## config.mk

```make
export PLATFORM = asap7
export DESIGN_NAME = seg_scan_decoder_flat
export DESIGN_NICKNAME = d
export VERILOG_FILES = /design/src/rtl/seg_scan_decoder_pkg.sv /design/src/rtl/seg_scan_decoder_if.sv /design/src/rtl/seg7_glyph_decode.sv /design/src/rtl/seg_scan_decoder.sv /design/src/flat_wrapper.sv
export SDC_FILE = /design/constraint.sdc
export NUM_CORES = 1
export LEC_CHECK = 0
export BUFFER_PORTS_ARGS = -buffer_cell BUFx4_ASAP7_75t_R
export CORE_MARGIN = 1.5
export CORE_UTILIZATION = 45
export CORNER = WC
export DETAILED_ROUTE_END_ITERATION = 8
export HOLD_SLACK_MARGIN = 10.0
export PLACE_DENSITY = 0.66
export RECOVER_POWER = 100
export SLEW_MARGIN = 10
export SYNTH_ARGS = -nofsm -noshare
export SYNTH_HDL_FRONTEND = slang
export SYNTH_SLANG_ARGS = --single-unit
```

## constraint.sdc

```tcl
# times in ps, capacitances in fF
create_clock -name clk_50m -period 980 [get_ports clk_50m]
set_input_delay 98 -clock clk_50m [delete_from_list [all_inputs] [get_ports clk_50m]]
set_output_delay 98 -clock clk_50m [all_outputs]
set_load 1 [all_outputs]
```

## src/rtl/seg_scan_decoder_pkg.sv

```systemverilog
// Shared constants for the 7-segment scan monitor: glyph codes, blank digit and slot indices.
package traffic_pkg;

    localparam logic [6:0] GLYPH_0     = 7'h3F;
    localparam logic [6:0] GLYPH_1     = 7'h06;
    localparam logic [6:0] GLYPH_2     = 7'h5B;
    localparam logic [6:0] GLYPH_3     = 7'h4F;
    localparam logic [6:0] GLYPH_4     = 7'h66;
    localparam logic [6:0] GLYPH_5     = 7'h6D;
    localparam logic [6:0] GLYPH_6     = 7'h7D;
    localparam logic [6:0] GLYPH_7     = 7'h07;
    localparam logic [6:0] GLYPH_8     = 7'h7F;
    localparam logic [6:0] GLYPH_9     = 7'h6F;
    localparam logic [6:0] GLYPH_BLANK = 7'h00;

    localparam logic [3:0] DIGIT_BLANK = 4'hF;

    localparam int unsigned ONES = 0;
    localparam int unsigned TENS = 1;

    // Blank digits contribute zero to the rebuilt count.
    function automatic logic [6:0] digit_value(input logic [3:0] d);
        return (d == DIGIT_BLANK) ? 7'd0 : {3'd0, d};
    endfunction

endpackage

```

## src/rtl/seg_scan_decoder_if.sv

```systemverilog
// Observed display/light bus plus the decoded monitor results.
interface seg_scan_decoder_if;

    logic [1:0] seg_sel;
    logic [6:0] seg_led;
    logic [5:0] light1;
    logic [3:0] digit_ones;
    logic [3:0] digit_tens;
    logic [6:0] count_bin;
    logic       count_upd;
    logic       seg_err;
    logic [7:0] err_cnt;
    logic [5:0] light_stable;
    logic       light_chg;
    logic       scan_lost;

    modport master (
        output seg_sel, seg_led, light1,
        input  digit_ones, digit_tens, count_bin, count_upd, seg_err, err_cnt,
        input  light_stable, light_chg, scan_lost
    );

    modport slave (
        input  seg_sel, seg_led, light1,
        output digit_ones, digit_tens, count_bin, count_upd, seg_err, err_cnt,
        output light_stable, light_chg, scan_lost
    );

endinterface

```

## src/rtl/seg7_glyph_decode.sv

```systemverilog
// Active-high gfedcba glyph to BCD; blank maps to DIGIT_BLANK, anything unknown is illegal.
module seg7_glyph_decode
    import traffic_pkg::*;
(
    input  logic [6:0] glyph_i,
    output logic       illegal_o,
    output logic [3:0] bcd_o
);

    always_comb begin
        illegal_o = 1'b0;
        bcd_o     = DIGIT_BLANK;
        case (glyph_i)
            GLYPH_0:     bcd_o = 4'd0;
            GLYPH_1:     bcd_o = 4'd1;
            GLYPH_2:     bcd_o = 4'd2;
            GLYPH_3:     bcd_o = 4'd3;
            GLYPH_4:     bcd_o = 4'd4;
            GLYPH_5:     bcd_o = 4'd5;
            GLYPH_6:     bcd_o = 4'd6;
            GLYPH_7:     bcd_o = 4'd7;
            GLYPH_8:     bcd_o = 4'd8;
            GLYPH_9:     bcd_o = 4'd9;
            GLYPH_BLANK: bcd_o = DIGIT_BLANK;
            default:     illegal_o = 1'b1;
        endcase
    end

endmodule

```

## src/rtl/seg_scan_decoder.sv

```systemverilog
// Monitors a multiplexed 2-digit 7-seg bus and light outputs: rebuilds the count, flags bad
// glyphs and scan loss, and debounces the lights.
module seg_scan_decoder
    import traffic_pkg::*;
#(
    parameter int unsigned STABLE_CYC  = 4,
    parameter int unsigned TIMEOUT_CYC = 100000,
    parameter bit          SEG_ACT_LOW = 1'b1,
    parameter bit          SEL_ACT_LOW = 1'b1
) (
    input  logic               clk_50m,
    input  logic               rst,
    seg_scan_decoder_if.slave  bus
);

    localparam int unsigned StabW = $clog2(STABLE_CYC + 1);
    localparam int unsigned WdW   = $clog2(TIMEOUT_CYC + 1);
    localparam logic [StabW-1:0] StabMax = StabW'(STABLE_CYC);
    localparam logic [StabW-1:0] StabCap = StabW'(STABLE_CYC - 1);
    localparam logic [WdW-1:0]   WdMax   = WdW'(TIMEOUT_CYC);

    logic [1:0]       sel_q;
    logic [6:0]       led_q;
    logic [5:0]       light_q;
    logic [StabW-1:0] stab_q, stab_d, lstab_q, lstab_d;
    logic [3:0]       digit_ones_q, digit_ones_d, digit_tens_q, digit_tens_d;
    logic             flag_ones_q, flag_ones_d, flag_tens_q, flag_tens_d;
    logic             frame_q, frame_d, first_q, first_d;
    logic [6:0]       count_bin_q, count_bin_d;
    logic             count_upd_q, count_upd_d, seg_err_q, seg_err_d;
    logic [7:0]       err_cnt_q, err_cnt_d;
    logic [WdW-1:0]   wd_q, wd_d;
    logic             scan_lost_q, scan_lost_d;
    logic [5:0]       light_stable_q, light_stable_d;
    logic             light_chg_q, light_chg_d;

    logic       seg_chg, light_in_chg, capture, lcapture;
    logic [1:0] sel_n;
    logic [6:0] led_n, frame_val;
    logic       illegal;
    logic [3:0] bcd;

    // Change is judged against the incoming pins so the counter restarts on the same edge the
    // registered copy takes the new value.
    assign seg_chg      = {bus.seg_sel, bus.seg_led} != {sel_q, led_q};
    assign light_in_chg = bus.light1 != light_q;
    assign sel_n        = SEL_ACT_LOW ? ~sel_q : sel_q;
    assign led_n        = SEG_ACT_LOW ? ~led_q : led_q;
    assign capture      = !seg_chg && (stab_q == StabCap) && (sel_n[0] ^ sel_n[1]);
    assign lcapture     = !light_in_chg && (lstab_q == StabCap);
    assign frame_val    = digit_value(digit_tens_q) * 7'd10 + digit_value(digit_ones_q);

    seg7_glyph_decode u_decode (
        .glyph_i   (led_n),
        .illegal_o (illegal),
        .bcd_o     (bcd)
    );

    always_comb begin
        stab_d         = seg_chg ? '0 : ((stab_q == StabMax) ? StabMax : stab_q + StabW'(1));
        lstab_d        = light_in_chg ? '0 : ((lstab_q == StabMax) ? StabMax : lstab_q + StabW'(1));
        digit_ones_d   = digit_ones_q;
        digit_tens_d   = digit_tens_q;
        flag_ones_d    = flag_ones_q;
        flag_tens_d    = flag_tens_q;
        frame_d        = 1'b0;
        first_d        = first_q;
        count_bin_d    = count_bin_q;
        count_upd_d    = 1'b0;
        seg_err_d      = capture && illegal;
        err_cnt_d      = err_cnt_q;
        light_stable_d = light_stable_q;
        light_chg_d    = 1'b0;

        if (capture && !illegal) begin
            if (sel_n[TENS]) begin
                digit_tens_d = bcd;
                flag_tens_d  = 1'b1;
            end else begin
                digit_ones_d = bcd;
                flag_ones_d  = 1'b1;
            end
            if (flag_ones_d && flag_tens_d) begin
                flag_ones_d = 1'b0;
                flag_tens_d = 1'b0;
                frame_d     = 1'b1;
            end
        end
        if (capture && illegal && (err_cnt_q != 8'hFF)) err_cnt_d = err_cnt_q + 8'd1;

        wd_d = capture ? '0 : ((wd_q == WdMax) ? WdMax : wd_q + WdW'(1));
        scan_lost_d = !capture && (wd_d == WdMax);
        if (scan_lost_d && !scan_lost_q) begin
            flag_ones_d = 1'b0;
            flag_tens_d = 1'b0;
        end

        if (frame_q) begin
            count_bin_d = frame_val;
            count_upd_d = first_q || (frame_val != count_bin_q);
            first_d     = 1'b0;
        end

        if (lcapture && (light_q != light_stable_q)) begin
            light_stable_d = light_q;
            light_chg_d    = 1'b1;
        end
    end

    always_ff @(posedge clk_50m or posedge rst) begin
        if (rst) begin
            sel_q          <= '0;
            led_q          <= '0;
            light_q        <= '0;
            stab_q         <= '0;
            lstab_q        <= '0;
            digit_ones_q   <= DIGIT_BLANK;
            digit_tens_q   <= DIGIT_BLANK;
            flag_ones_q    <= 1'b0;
            flag_tens_q    <= 1'b0;
            frame_q        <= 1'b0;
            first_q        <= 1'b1;
            count_bin_q    <= '0;
            count_upd_q    <= 1'b0;
            seg_err_q      <= 1'b0;
            err_cnt_q      <= '0;
            wd_q           <= '0;
            scan_lost_q    <= 1'b0;
            light_stable_q <= '0;
            light_chg_q    <= 1'b0;
        end else begin
            sel_q          <= bus.seg_sel;
            led_q          <= bus.seg_led;
            light_q        <= bus.light1;
            stab_q         <= stab_d;
            lstab_q        <= lstab_d;
            digit_ones_q   <= digit_ones_d;
            digit_tens_q   <= digit_tens_d;
            flag_ones_q    <= flag_ones_d;
            flag_tens_q    <= flag_tens_d;
            frame_q        <= frame_d;
            first_q        <= first_d;
            count_bin_q    <= count_bin_d;
            count_upd_q    <= count_upd_d;
            seg_err_q      <= seg_err_d;
            err_cnt_q      <= err_cnt_d;
            wd_q           <= wd_d;
            scan_lost_q    <= scan_lost_d;
            light_stable_q <= light_stable_d;
            light_chg_q    <= light_chg_d;
        end
    end

    assign bus.digit_ones   = digit_ones_q;
    assign bus.digit_tens   = digit_tens_q;
    assign bus.count_bin    = count_bin_q;
    assign bus.count_upd    = count_upd_q;
    assign bus.seg_err      = seg_err_q;
    assign bus.err_cnt      = err_cnt_q;
    assign bus.light_stable = light_stable_q;
    assign bus.light_chg    = light_chg_q;
    assign bus.scan_lost    = scan_lost_q;

endmodule

```

## src/flat_wrapper.sv

```systemverilog
// flat-port wrapper written by rule: the top's interface ports become plain ports
module seg_scan_decoder_flat import traffic_pkg::*;
#(
    parameter int unsigned STABLE_CYC  = 4,
    parameter int unsigned TIMEOUT_CYC = 100000,
    parameter bit          SEG_ACT_LOW = 1'b1,
    parameter bit          SEL_ACT_LOW = 1'b1
)
  (clk_50m, rst, bus_seg_sel, bus_seg_led, bus_light1, bus_digit_ones, bus_digit_tens, bus_count_bin, bus_count_upd, bus_seg_err, bus_err_cnt, bus_light_stable, bus_light_chg, bus_scan_lost);
  seg_scan_decoder_if bus_i ();
  input  logic clk_50m;
  input  logic rst;
  input wire logic [$bits(bus_i.seg_sel)-1:0] bus_seg_sel;
  input wire logic [$bits(bus_i.seg_led)-1:0] bus_seg_led;
  input wire logic [$bits(bus_i.light1)-1:0] bus_light1;
  output wire logic [$bits(bus_i.digit_ones)-1:0] bus_digit_ones;
  output wire logic [$bits(bus_i.digit_tens)-1:0] bus_digit_tens;
  output wire logic [$bits(bus_i.count_bin)-1:0] bus_count_bin;
  output wire logic [$bits(bus_i.count_upd)-1:0] bus_count_upd;
  output wire logic [$bits(bus_i.seg_err)-1:0] bus_seg_err;
  output wire logic [$bits(bus_i.err_cnt)-1:0] bus_err_cnt;
  output wire logic [$bits(bus_i.light_stable)-1:0] bus_light_stable;
  output wire logic [$bits(bus_i.light_chg)-1:0] bus_light_chg;
  output wire logic [$bits(bus_i.scan_lost)-1:0] bus_scan_lost;
  assign bus_i.seg_sel = bus_seg_sel;
  assign bus_i.seg_led = bus_seg_led;
  assign bus_i.light1 = bus_light1;
  assign bus_digit_ones = bus_i.digit_ones;
  assign bus_digit_tens = bus_i.digit_tens;
  assign bus_count_bin = bus_i.count_bin;
  assign bus_count_upd = bus_i.count_upd;
  assign bus_seg_err = bus_i.seg_err;
  assign bus_err_cnt = bus_i.err_cnt;
  assign bus_light_stable = bus_i.light_stable;
  assign bus_light_chg = bus_i.light_chg;
  assign bus_scan_lost = bus_i.scan_lost;
  seg_scan_decoder #(.STABLE_CYC(STABLE_CYC), .TIMEOUT_CYC(TIMEOUT_CYC), .SEG_ACT_LOW(SEG_ACT_LOW), .SEL_ACT_LOW(SEL_ACT_LOW)) u_core (.clk_50m(clk_50m), .rst(rst), .bus(bus_i));
endmodule
```

-- After elaboration in Yosys (flattened, before gate mapping)
Index checks and enable logic that the tools add are counted.
- register bits: 75
- latch bits: 0
- bits in writable memories: 0
- ROM bits: 0
- bits of input ports: 17
- output and inout port bits: 33
- logic and storage cells: 96
- memories: 0
- add/sub/neg operators: 5
- multiply operators: 1
- div/mod/pow operators: 0
- magnitude comparators: 0
- eq/ne operators: 23
- shift operators: 0
- mux-type cells: 24
- bitwise gates (word level): 4
- reduce and logical (&&, ||, !) cells: 20
- operator list (cell ; count):
    $eq A7 B7 Y1 const B ; 7
    $pmux W4 S10 ; 1
    $eq A17 B17 Y1 const B ; 2
    $mux W17 ; 2
    $add A17 B1 Y17 const B ; 1
    $mux W1 ; 15
    $eq A7 B3 Y1 const B ; 2
    $mux W3 ; 4
    $ne A6 B6 Y1 ; 2
    $reduce_or A11 Y1 ; 1
    $logic_and A1 B1 Y1 ; 10
    $ne A9 B9 Y1 ; 1
    $add A8 B1 Y8 const B ; 1
    $eq A4 B4 Y1 const B ; 2
    $mux W4 ; 2
    $ne A8 B8 Y1 const B ; 1
    $add A7 B7 Y7 ; 1
    $eq A7 B6 Y1 const B ; 1
    $logic_not A7 Y1 ; 1
    $mul A7 B3 Y6 const B ; 1
    $ne A7 B7 Y1 ; 1
    $not A7 Y7 ; 1
    $add A3 B1 Y3 const B ; 2
    $eq A3 B2 Y1 const B ; 2
    8 further kinds ; 13

-- Depth between registers and ports, before layout
Gate-level depths: netlist (run 1).
- depth after elaboration: 10
- depth in mapped cells: 13
- mapped depth without buffers: 12

-- Modules after synthesis
A second synthesis (run 1) with hierarchy kept.
- cells, all modules: 394
- area total of the unflattened synthesis: 59.822 µm²
- by module, submodules not included (module ; times used ; cells each ; area an instance (µm²) ; seq. area each (µm²)):
    seg_scan_decoder ; 1 ; 360 ; 56.570 ; 28.431
    seg7_glyph_decode ; 1 ; 34 ; 3.251 ; 0.000

-- Worst setup path after synthesis (run 1)
No wires, ideal clock.
- path type: flip-flop to flip-flop
- start point: register u_core.digit_tens_q[2] (netlist: u_core.bus.digit_tens[2])
- end point: register u_core.count_upd_q (netlist: u_core.bus.count_upd)
- setup time: 14.4 ps
- arrival: 601.0 ps
- required time: 965.6 ps
- setup slack: 364.6 ps
- cell stages (with the launch flop): 14
- buffers on the path: 1
- period minus slack after synthesis: 615.4 ps
- cell sequence: DFFASRHQNx1 -> BUFx2 -> OR2x2 -> OA21x2 -> AND3x1 -> FAx1 -> INVx1 -> FAx1 -> MAJx2 -> AOI211x1 -> AO21x1 -> XNOR2x2 -> AND4x1 -> NOR2x1
- cells in the longest elaborated chain, start to end: 7
- ends and longest elaborated chain (what ; RTL line ; text):
    start: declaration ; seg_scan_decoder.sv:26 ; logic [3:0] digit_ones_q, digit_ones_d, digit_tens_q, digit_tens_d;
    start signal: assignment ; seg_scan_decoder.sv:138 ; digit_tens_q <= digit_tens_d;
    $eq A4 B4 Y1 ; seg_scan_decoder_pkg.sv:23 ; return (d == DIGIT_BLANK) ? 7'd0 : {3'd0, d};
    $mux W4 * ; seg_scan_decoder_pkg.sv:23 ;
    $mul A7 B3 Y6 * ; seg_scan_decoder.sv:51 ; assign frame_val = digit_value(digit_tens_q) * 7'd10 + digit_value(digit_ones_q);
    $add A7 B7 Y7 * ; seg_scan_decoder.sv:51 ;
    $ne A7 B7 Y1 * ; seg_scan_decoder.sv:100 ; count_upd_d = first_q || (frame_val != count_bin_q);
    $logic_or A1 B1 Y1 * ; seg_scan_decoder.sv:100 ;
    $mux W1 * ; seg_scan_decoder.sv:98 ; if (frame_q) begin
    via u_core.count_upd_d ; seg_scan_decoder.sv:30 ; logic count_upd_q, count_upd_d, seg_err_q, seg_err_d;
    end signal: assignment ; seg_scan_decoder.sv:144 ; count_upd_q <= count_upd_d;
    end: declaration ; seg_scan_decoder.sv:30 ;
Mark *: on every way through the listed nets, which the timed path passes. The rest lies on a longest branch.
A chain may end at the register's enable or synchronous reset.

-- Worst setup path in the final report (run 1)
Ends and elaborated chain as after synthesis.

==> metrics.yaml, run 1 <==
clocking:
  postCtsResizedCells: 0
  clock_tree.htree_level_count: 3
  clock_path_buffers: 2
  number_of_sinks_on_the_clock_net: 75
  clk_transition_reported_paths_ps: 37
  cts_root_buf: "BUFx4"
  insertion_delay_of_the_later_clocked_pin_in_the_worst_skew_pair_ps: 93
  number_of_buffers_inserted_during_clock_tree_synthesis: 9
  clock_tree_from_tritoncts: "done"
  cts_setup_buffers: 0
sta:
  clock-skew-final_ps: 6.773
  tightest_slew_ps: 591.2
  hold-worst-slack_ps: 41.10
  final_max_slew_viol_count: 45
  hold_viol: 0
  layout_worst_path_cycle_share_pct: 67.83
  setup_viol: 0
  final.min_clock_period_ps: 664.7
  slew_headroom_pct: -84.74
  setup-tns-final_ps: 0
  grt_setup_unrepaired: "false"
  fmaxAchievable_mhz: 1504
worst_hold_path:
  min-delay-start: "bus_light1[5]"
  holdCritPathClass: "input port to register"
  hold-path-cell-count: 2
  whs_endpoint: "u_core.light_q[5]"
global_routing:
  overflow: 0
  number_of_global_route_vias_before_repair: 3515
  grt_start_max_net_pins: 45
  global_route_usage_over_all_layers_pct: 5.985
  grt_pass1_wl_um: 1664
logic_synthesis:
  post_synth_num_cell_types: 36
  yosysWarnings: 1
  netlist_top_cells_area: "DFFASRHQNx1, XNOR2x2, XOR2x2"
  cells_after_synth: 391
  synthesis.area_um2: 60.39
  ys_ff_latch: 75
  postSynth.topFlopCell: "DFFASRHQNx1"
  yosys_top_cell_by_area: "DFFASRHQNx1"
  top_cell_type_s_share_of_synthesized_area_pct: 47.08
  syn-mean-instance-area_um2: 0.1545
  async_flop_share_pct: 100.0
  synth_commonest_cells: "DFFASRHQNx1, INVx1, AND3x1"
  synth_most_common_cell: "DFFASRHQNx1"
  synth-seq-area-share_pct: 47.08
floorplanning:
  design.die.area_um2: 212.7
  floorplan.core_area_um2: 131.0
  start_util_pct: 46.08
  die_w_um: 14.58
  core.rowCount: 42
  ioPinCount: 50
  fp.dieH_um: 14.58
setup_path:
  critical-path-max-stage-delay_ps: 145
  crit_top_cell: "FAx1"
  critical_path_capture_point_type: "register"
  crit_path_top_delay_cell: "DFFASRHQNx1"
  worstSetupPathType: "register to register"
  critPathMaxFanout: 9
  cell_by_cell_listing_of_the_critical_path: "OR2x2 > OA21x2 > AND3x1 > FAx1 > INVx1 > FAx1 > MAJx2 > AOI211x1 > AO21x1 > XNOR2x2 > AND4x1 > NOR2x1"
  ff2ff_path_depth: 12
  cp.required_ps: 1064
  critPathArrivalTime_ps: 749
  r2r_setup_slk_ps: 315
  timing.rr.start: "u_core.bus.digit_tens[2]"
  worstReg2RegEnd: "u_core.bus.count_upd"
  worstSetupStartpointType: "register"
routing:
  route.m3.wl_um: 483
  finalWirelength_um: 1011
  first_pass_iters: 4
  remaining_drc_errors: 0
  top_metal_layer_carrying_routed_signals: "M5"
  ant_nets: 0
  vias: 3860
  post_detailed_route_wirelength_per_cell_um: 1.649
  total_routed_wire_length_on_the_m2_layer_um: 419
  wl_m4_um: 78
  vias_per_cell: 6.297
  drt_iter0_markers: 85
run:
  maxCapViolations: 0
placed_design:
  dpl.hpwl_um: 749.5
  port_buffers: 49
  placer_congestion: 0.5268
  place_area_um2: 69.82
power_and_ir_drop:
  power_density_cells_nw_per_um2: 1439
  irDropWorstVdd_mv: 0.6566
  leakagePower_nw: 829.5
  p_total_uw: 104.3
final_layout:
  utilization_pct: 55.34
  finish.net_count: 543
  final_antenna_diode_count: 0
  final_layout_size_suffix_gt1_share_pct: 34.59
  postLayoutCellArea_um2: 72.52
  syn_to_final_growth_pct: 20.09
status:
  failed_checks: "slew limit"
  run_status: "finished, violations left"
## cell families (layout without fill, tap and decap cells)
family	count (synthesis)	after routing	share of synthesized area, %
and+or+nand+nor	136	136	22.19
DFF	75	75	47.08
buffers and inverters	73	137	6.301
AOI/OAI and AO/OA	53	53	10.21
xor gates and xnor gates	49	49	13.04
adders and majority gates	4	4	1.111
other	1	75	0.07243
## per-stage QoR
stage | instances | setup slack [ps]
after floorplan | 465 | 364.6
after global placement | 582 | 328.8
after detailed placement | 582 | 315.8
after CTS | 598 | 313.1
after global routing | 613 | 291.8
final | 613 | 315.3
## area by class of cell
cell class                 instances  area [um^2]
inverter                          56        2.449
multi-input combinational        242        28.11
tap                               84        2.449
clock inverter                     4       0.2916
timing repair buffer              65        6.167
sequential                        75        28.43
fill                             694        58.52
clock buffer                      12        1.341
tie                               75        3.281
## repair_timing
item | 4_1_cts | 5_1_grt
hold buffers | 0 | 15
setup endpoints to repair | 0 | 0
endpoints found under the hold margin | 0 | 15
## routing by layer
layer	vias up	GRT usage [%]
M7	-	0
M6	0	0
M5	0	2.221
M4	29	2.345
M3	166	11.42
M2	2187	13.49
M1	1478	-
## sequential cells by signal, summed over array words and instances (netlist names), 2 cells and up
name                     flops
u_core.wd_q                 17
u_core.bus.err_cnt           8
u_core.bus.count_bin         7
u_core.led_q                 7
u_core.bus.light_stable      6
u_core.light_q               6
u_core.bus.digit_ones        4
u_core.bus.digit_tens        4
u_core.lstab_q               3
u_core.stab_q                3
u_core.sel_q                 2
## worst max-delay path by stage
stage	from	to	cells after the start
after floorplan	u_core.bus.digit_tens[2]	u_core.bus.count_upd	13
after global placement	u_core.bus.digit_tens[2]	u_core.bus.count_upd	12
after detailed placement	u_core.bus.digit_tens[2]	u_core.bus.count_upd	12
after CTS	u_core.bus.digit_tens[2]	u_core.bus.count_upd	12
after global routing	u_core.bus.digit_tens[2]	u_core.bus.count_upd	12
final	u_core.bus.digit_tens[2]	u_core.bus.count_upd	12
## report_power, final
part	internal (mW)	leakage [nW]	switching, mW
logic	0.00478	636	0.00521
registers	0.0476	167	0.00129
clock network	0.0204	26.6	0.0243
## cells in the final DEF, fill, tap and decap left out, drive strengths merged, types with 2 or more instances in the layout
cell / count
AND3: 27
AO21: 8
OAI21: 8
OA21: 20
OR2: 4
XOR2: 22
TIEHI: 75
AND2: 16
XNOR2: 27
MAJ: 2
BUF: 77
OA211: 5
NOR3: 2
OR5: 4
NOR2: 17
AND5: 7
DFFASRHQN: 75
INV: 60
NAND2: 23
AOI211: 4
AND4: 12
OR4: 12
FA: 2
AOI21: 5
NAND3: 4
OR3: 8
## worst max-delay path, delay by kind of cell (launching register included)
kind / cells / cell delay (ps)
flops: 1 / 145
buf+inv: 1 / 27
fa+ha+maj: 3 / 164
compound gates: 3 / 115
xor+xnor: 1 / 46
simple gates: 4 / 158
No activity file was read; power rests on OpenSTA's default activity.
==> run 2: changes to the inputs <==
--- a/config.mk
+++ b/config.mk
@@ -11,7 +11,7 @@
 export CORNER = WC
 export DETAILED_ROUTE_END_ITERATION = 8
 export HOLD_SLACK_MARGIN = 10.0
-export PLACE_DENSITY = 0.66
+export PLACE_DENSITY = 0.68
 export RECOVER_POWER = 100
 export SLEW_MARGIN = 10
 export SYNTH_ARGS = -nofsm -noshare
==> constraint.sdc (replaced) <==
# times in ps, capacitances in fF
create_clock -name clk_50m -period 610 [get_ports clk_50m]
set_input_delay 61 -clock clk_50m [delete_from_list [all_inputs] [get_ports clk_50m]]
set_output_delay 61 -clock clk_50m [all_outputs]
set_load 1 [all_outputs]
==> run 2 against run 1 <==
  * Worst setup slack got worse by 290 ps
  * Global-route usage rose by 0.21 points
  * Final area rose by 3.1%
  * Fmax rose by 14%
  * Highest routed layer unchanged
  * Clock power rose by 60%
  * Core utilization rose by 1.7 points
  * Die area did not move
  * The run still ends with slew limit unresolved
  * Routed wire length rose by 1.2%
  * Hold slack got worse by 11 ps
  * Via count rose by 2.0%
==> metrics.yaml, run 2 (synthesis gave the netlist of run 1 again) <==
clocking:
  cts_root_buf: "BUFx4"
  postCtsResizedCells: 0  # unchanged
  clk_transition_reported_paths_ps: 36  # about the same
  number_of_sinks_on_the_clock_net: 75  # unchanged
  clock_tree_from_tritoncts: "done"
  clock_path_buffers: 2  # unchanged
  insertion_delay_of_the_later_clocked_pin_in_the_worst_skew_pair_ps: 95  # +2 ps
  number_of_buffers_inserted_during_clock_tree_synthesis: 9  # unchanged
  clock_tree.htree_level_count: 3  # unchanged
  cts_setup_buffers: 0  # unchanged
global_routing:
  number_of_global_route_vias_before_repair: 3725  # +6.0%
  global_route_usage_over_all_layers_pct: 6.200  # +0.21 points
  grt_pass1_wl_um: 1727  # +3.8%
  overflow: 0  # unchanged
  grt_start_max_net_pins: 44  # -2.2%
power_and_ir_drop:
  irDropWorstVdd_mv: 1.028  # +57%
  leakagePower_nw: 874.7  # +5.5%
  p_total_uw: 168.1  # +61%
  power_density_cells_nw_per_um2: 2249  # +56%
sta:
  slew_headroom_pct: -86.88  # -2.1 points
  setup_viol: 0  # unchanged
  layout_worst_path_cycle_share_pct: 95.88  # +28 points
  tightest_slew_ps: 598.0  # +6.851 ps
  fmaxAchievable_mhz: 1710  # +14%
  clock-skew-final_ps: 6.225  # -0.5477 ps
  hold_viol: 0  # unchanged
  grt_setup_unrepaired: "true"
  final_max_slew_viol_count: 44  # -2.2%
  final.min_clock_period_ps: 584.9  # -79.84 ps
final_layout:
  final_antenna_diode_count: 0  # unchanged
  num-fill-cells: 710  # +2.3%
  syn_to_final_growth_pct: 23.76
  post_layout_nonfiller_instances: 646  # +5.4%
  mostFrequentLayoutCells: "DFFASRHQNx1, TIEHIx1, BUFx4, INVx1, BUFx2"
  final_layout_size_suffix_gt1_share_pct: 38.26  # +3.7 points
  largest_register_ffs: 17  # unchanged
  multi_input_area_um2: 27.94  # -0.62%
  regArea_um2: 28.43  # unchanged
  regMostFlops: "u_core.wd_q"
  finish.net_count: 576  # +6.1%
setup_path:
  worstReg2RegEnd: "u_core.bus.count_upd"
  cp.required_ps: 695  # -369 ps
  critPathMaxFanout: 4  # -5
  critPathArrivalTime_ps: 670  # -78 ps
  timing.critical_path.from: "u_core.bus.digit_tens[2]"
  worstSetupPathType: "register to register"
  ff2ff_path_depth: 12  # unchanged
  setup.worst_path.end: "u_core.bus.count_upd"
  critical_path_capture_point_type: "register"
  r2r_setup_slk_ps: 25  # -290 ps
  worstSetupStartpointType: "register"
  timing.rr.start: "u_core.bus.digit_tens[2]"
routing:
  vias: 3938  # +2.0%
  ant_nets: 0  # unchanged
  finalWirelength_um: 1023  # +1.2%
  first_pass_iters: 5  # +1
  remaining_drc_errors: 0  # unchanged
  vias_per_cell: 6.096  # -3.2%
  drt_iter0_markers: 92  # +8.2%
  post_detailed_route_wirelength_per_cell_um: 1.584  # -4.0%
placed_design:
  dpl.hpwl_um: 773.1  # +3.1%
  dp.cells: 600  # +3.1%
  placer_congestion: 0.5505  # +4.5%
  port_buffers: 49  # unchanged
floorplanning:
  start_util_pct: 46.08  # unchanged
  core.rowCount: 42  # unchanged
  floorplan.core_area_um2: 131.0  # unchanged
  fp.dieH_um: 14.58  # unchanged
  design.die.area_um2: 212.7  # unchanged
  ioPinCount: 50  # unchanged
  die_w_um: 14.58  # unchanged
worst_hold_path:
  holdCritPathClass: "input port to register"
status:
  failed_checks: "slew limit"
  run_status: "finished, violations left"
run:
  maxCapViolations: 0  # unchanged
[run 2: cell types whose count changed in the layout (fill, tap and decap cells not counted), sizes merged]
cell	before	now
INV	60	61
BUF	77	109
[run 2: cell type report]
class                   count  share of cell area, %
repair buffers             98                  11.47
well taps                  84                  3.277
multi-input cells         242                  37.38
flip-flops and latches     75                  38.04
clock inverters             5                 0.6048
tie cells                  75                  4.389
clock buffers              11                  1.561
inverters                  56                  3.277
[run 2: what timing repair did]
| item | CTS | global route |
|---|---|---|
| setup endpoints to repair | 0 | 1 |
| hold buffers | 30 | 0 |
| hold endpoints to repair | 15 | 0 |
[run 2: through the flow]
step                      util (%)  TNS, ps  hold WS [ps]  setup WS, ps  instance area [um^2]
after global routing         57.03   -1.885         20.31        -1.885                 74.74
after floorplan                  -   -5.428         42.14        -5.428                 63.63
final                        57.03        0         29.82         25.12                 74.74
after CTS                    57.20        0         21.38         21.94                 74.96
after global placement       54.29        0         81.60         35.08                 71.15
after detailed placement     54.29        0         81.87         25.02                 71.15
[run 2: how the worst min path moves through the flow]
stage,startpoint,endpoint,slack [ps],cells after the start
floorplan,bus_seg_led[0],u_core.led_q[0],42,0
global placement,bus_light1[0],u_core.light_q[0],82,1
detailed placement,bus_seg_led[3],u_core.led_q[3],82,1
CTS,rst,u_core.bus.count_bin[0],21,2
global route,bus_light1[1],u_core.light_q[1],20,3
finish,bus_light1[0],u_core.light_q[0],30,3
[run 2: where the power goes]
group	internal, mW	switching [mW]	total, mW
Sequential	0.0763	0.00192	0.0784
Clock	0.0298	0.0415	0.0714
Combinational	0.00875	0.00887	0.0183
[run 2: critical path: stages, from the launching register on]
cell and delay [ps]:
DFFASRHQNx1 96, OR2x2 46, OA21x2 41, AND3x1 31, FAx1 30, INVx1 27
FAx1 65, MAJx2 59, AOI211x1 26, AO21x1 45, XNOR2x2 46, AND4x1 48
NOR2x1 17
[run 2: routing by layer]
metal / part of all wire [%] / track usage [%] / vias to the layer above / routed length [um]
M1: - / - / 1544 / -
M3: 49 / 11.75 / 195 / 497
M4: 9.0 / 2.773 / 26 / 92
M7: 0 / 0 / - / 0
M2: 40 / 14.08 / 2173 / 409
M5: 2.3 / 1.912 / 0 / 24
M6: 0 / 0 / 0 / 0
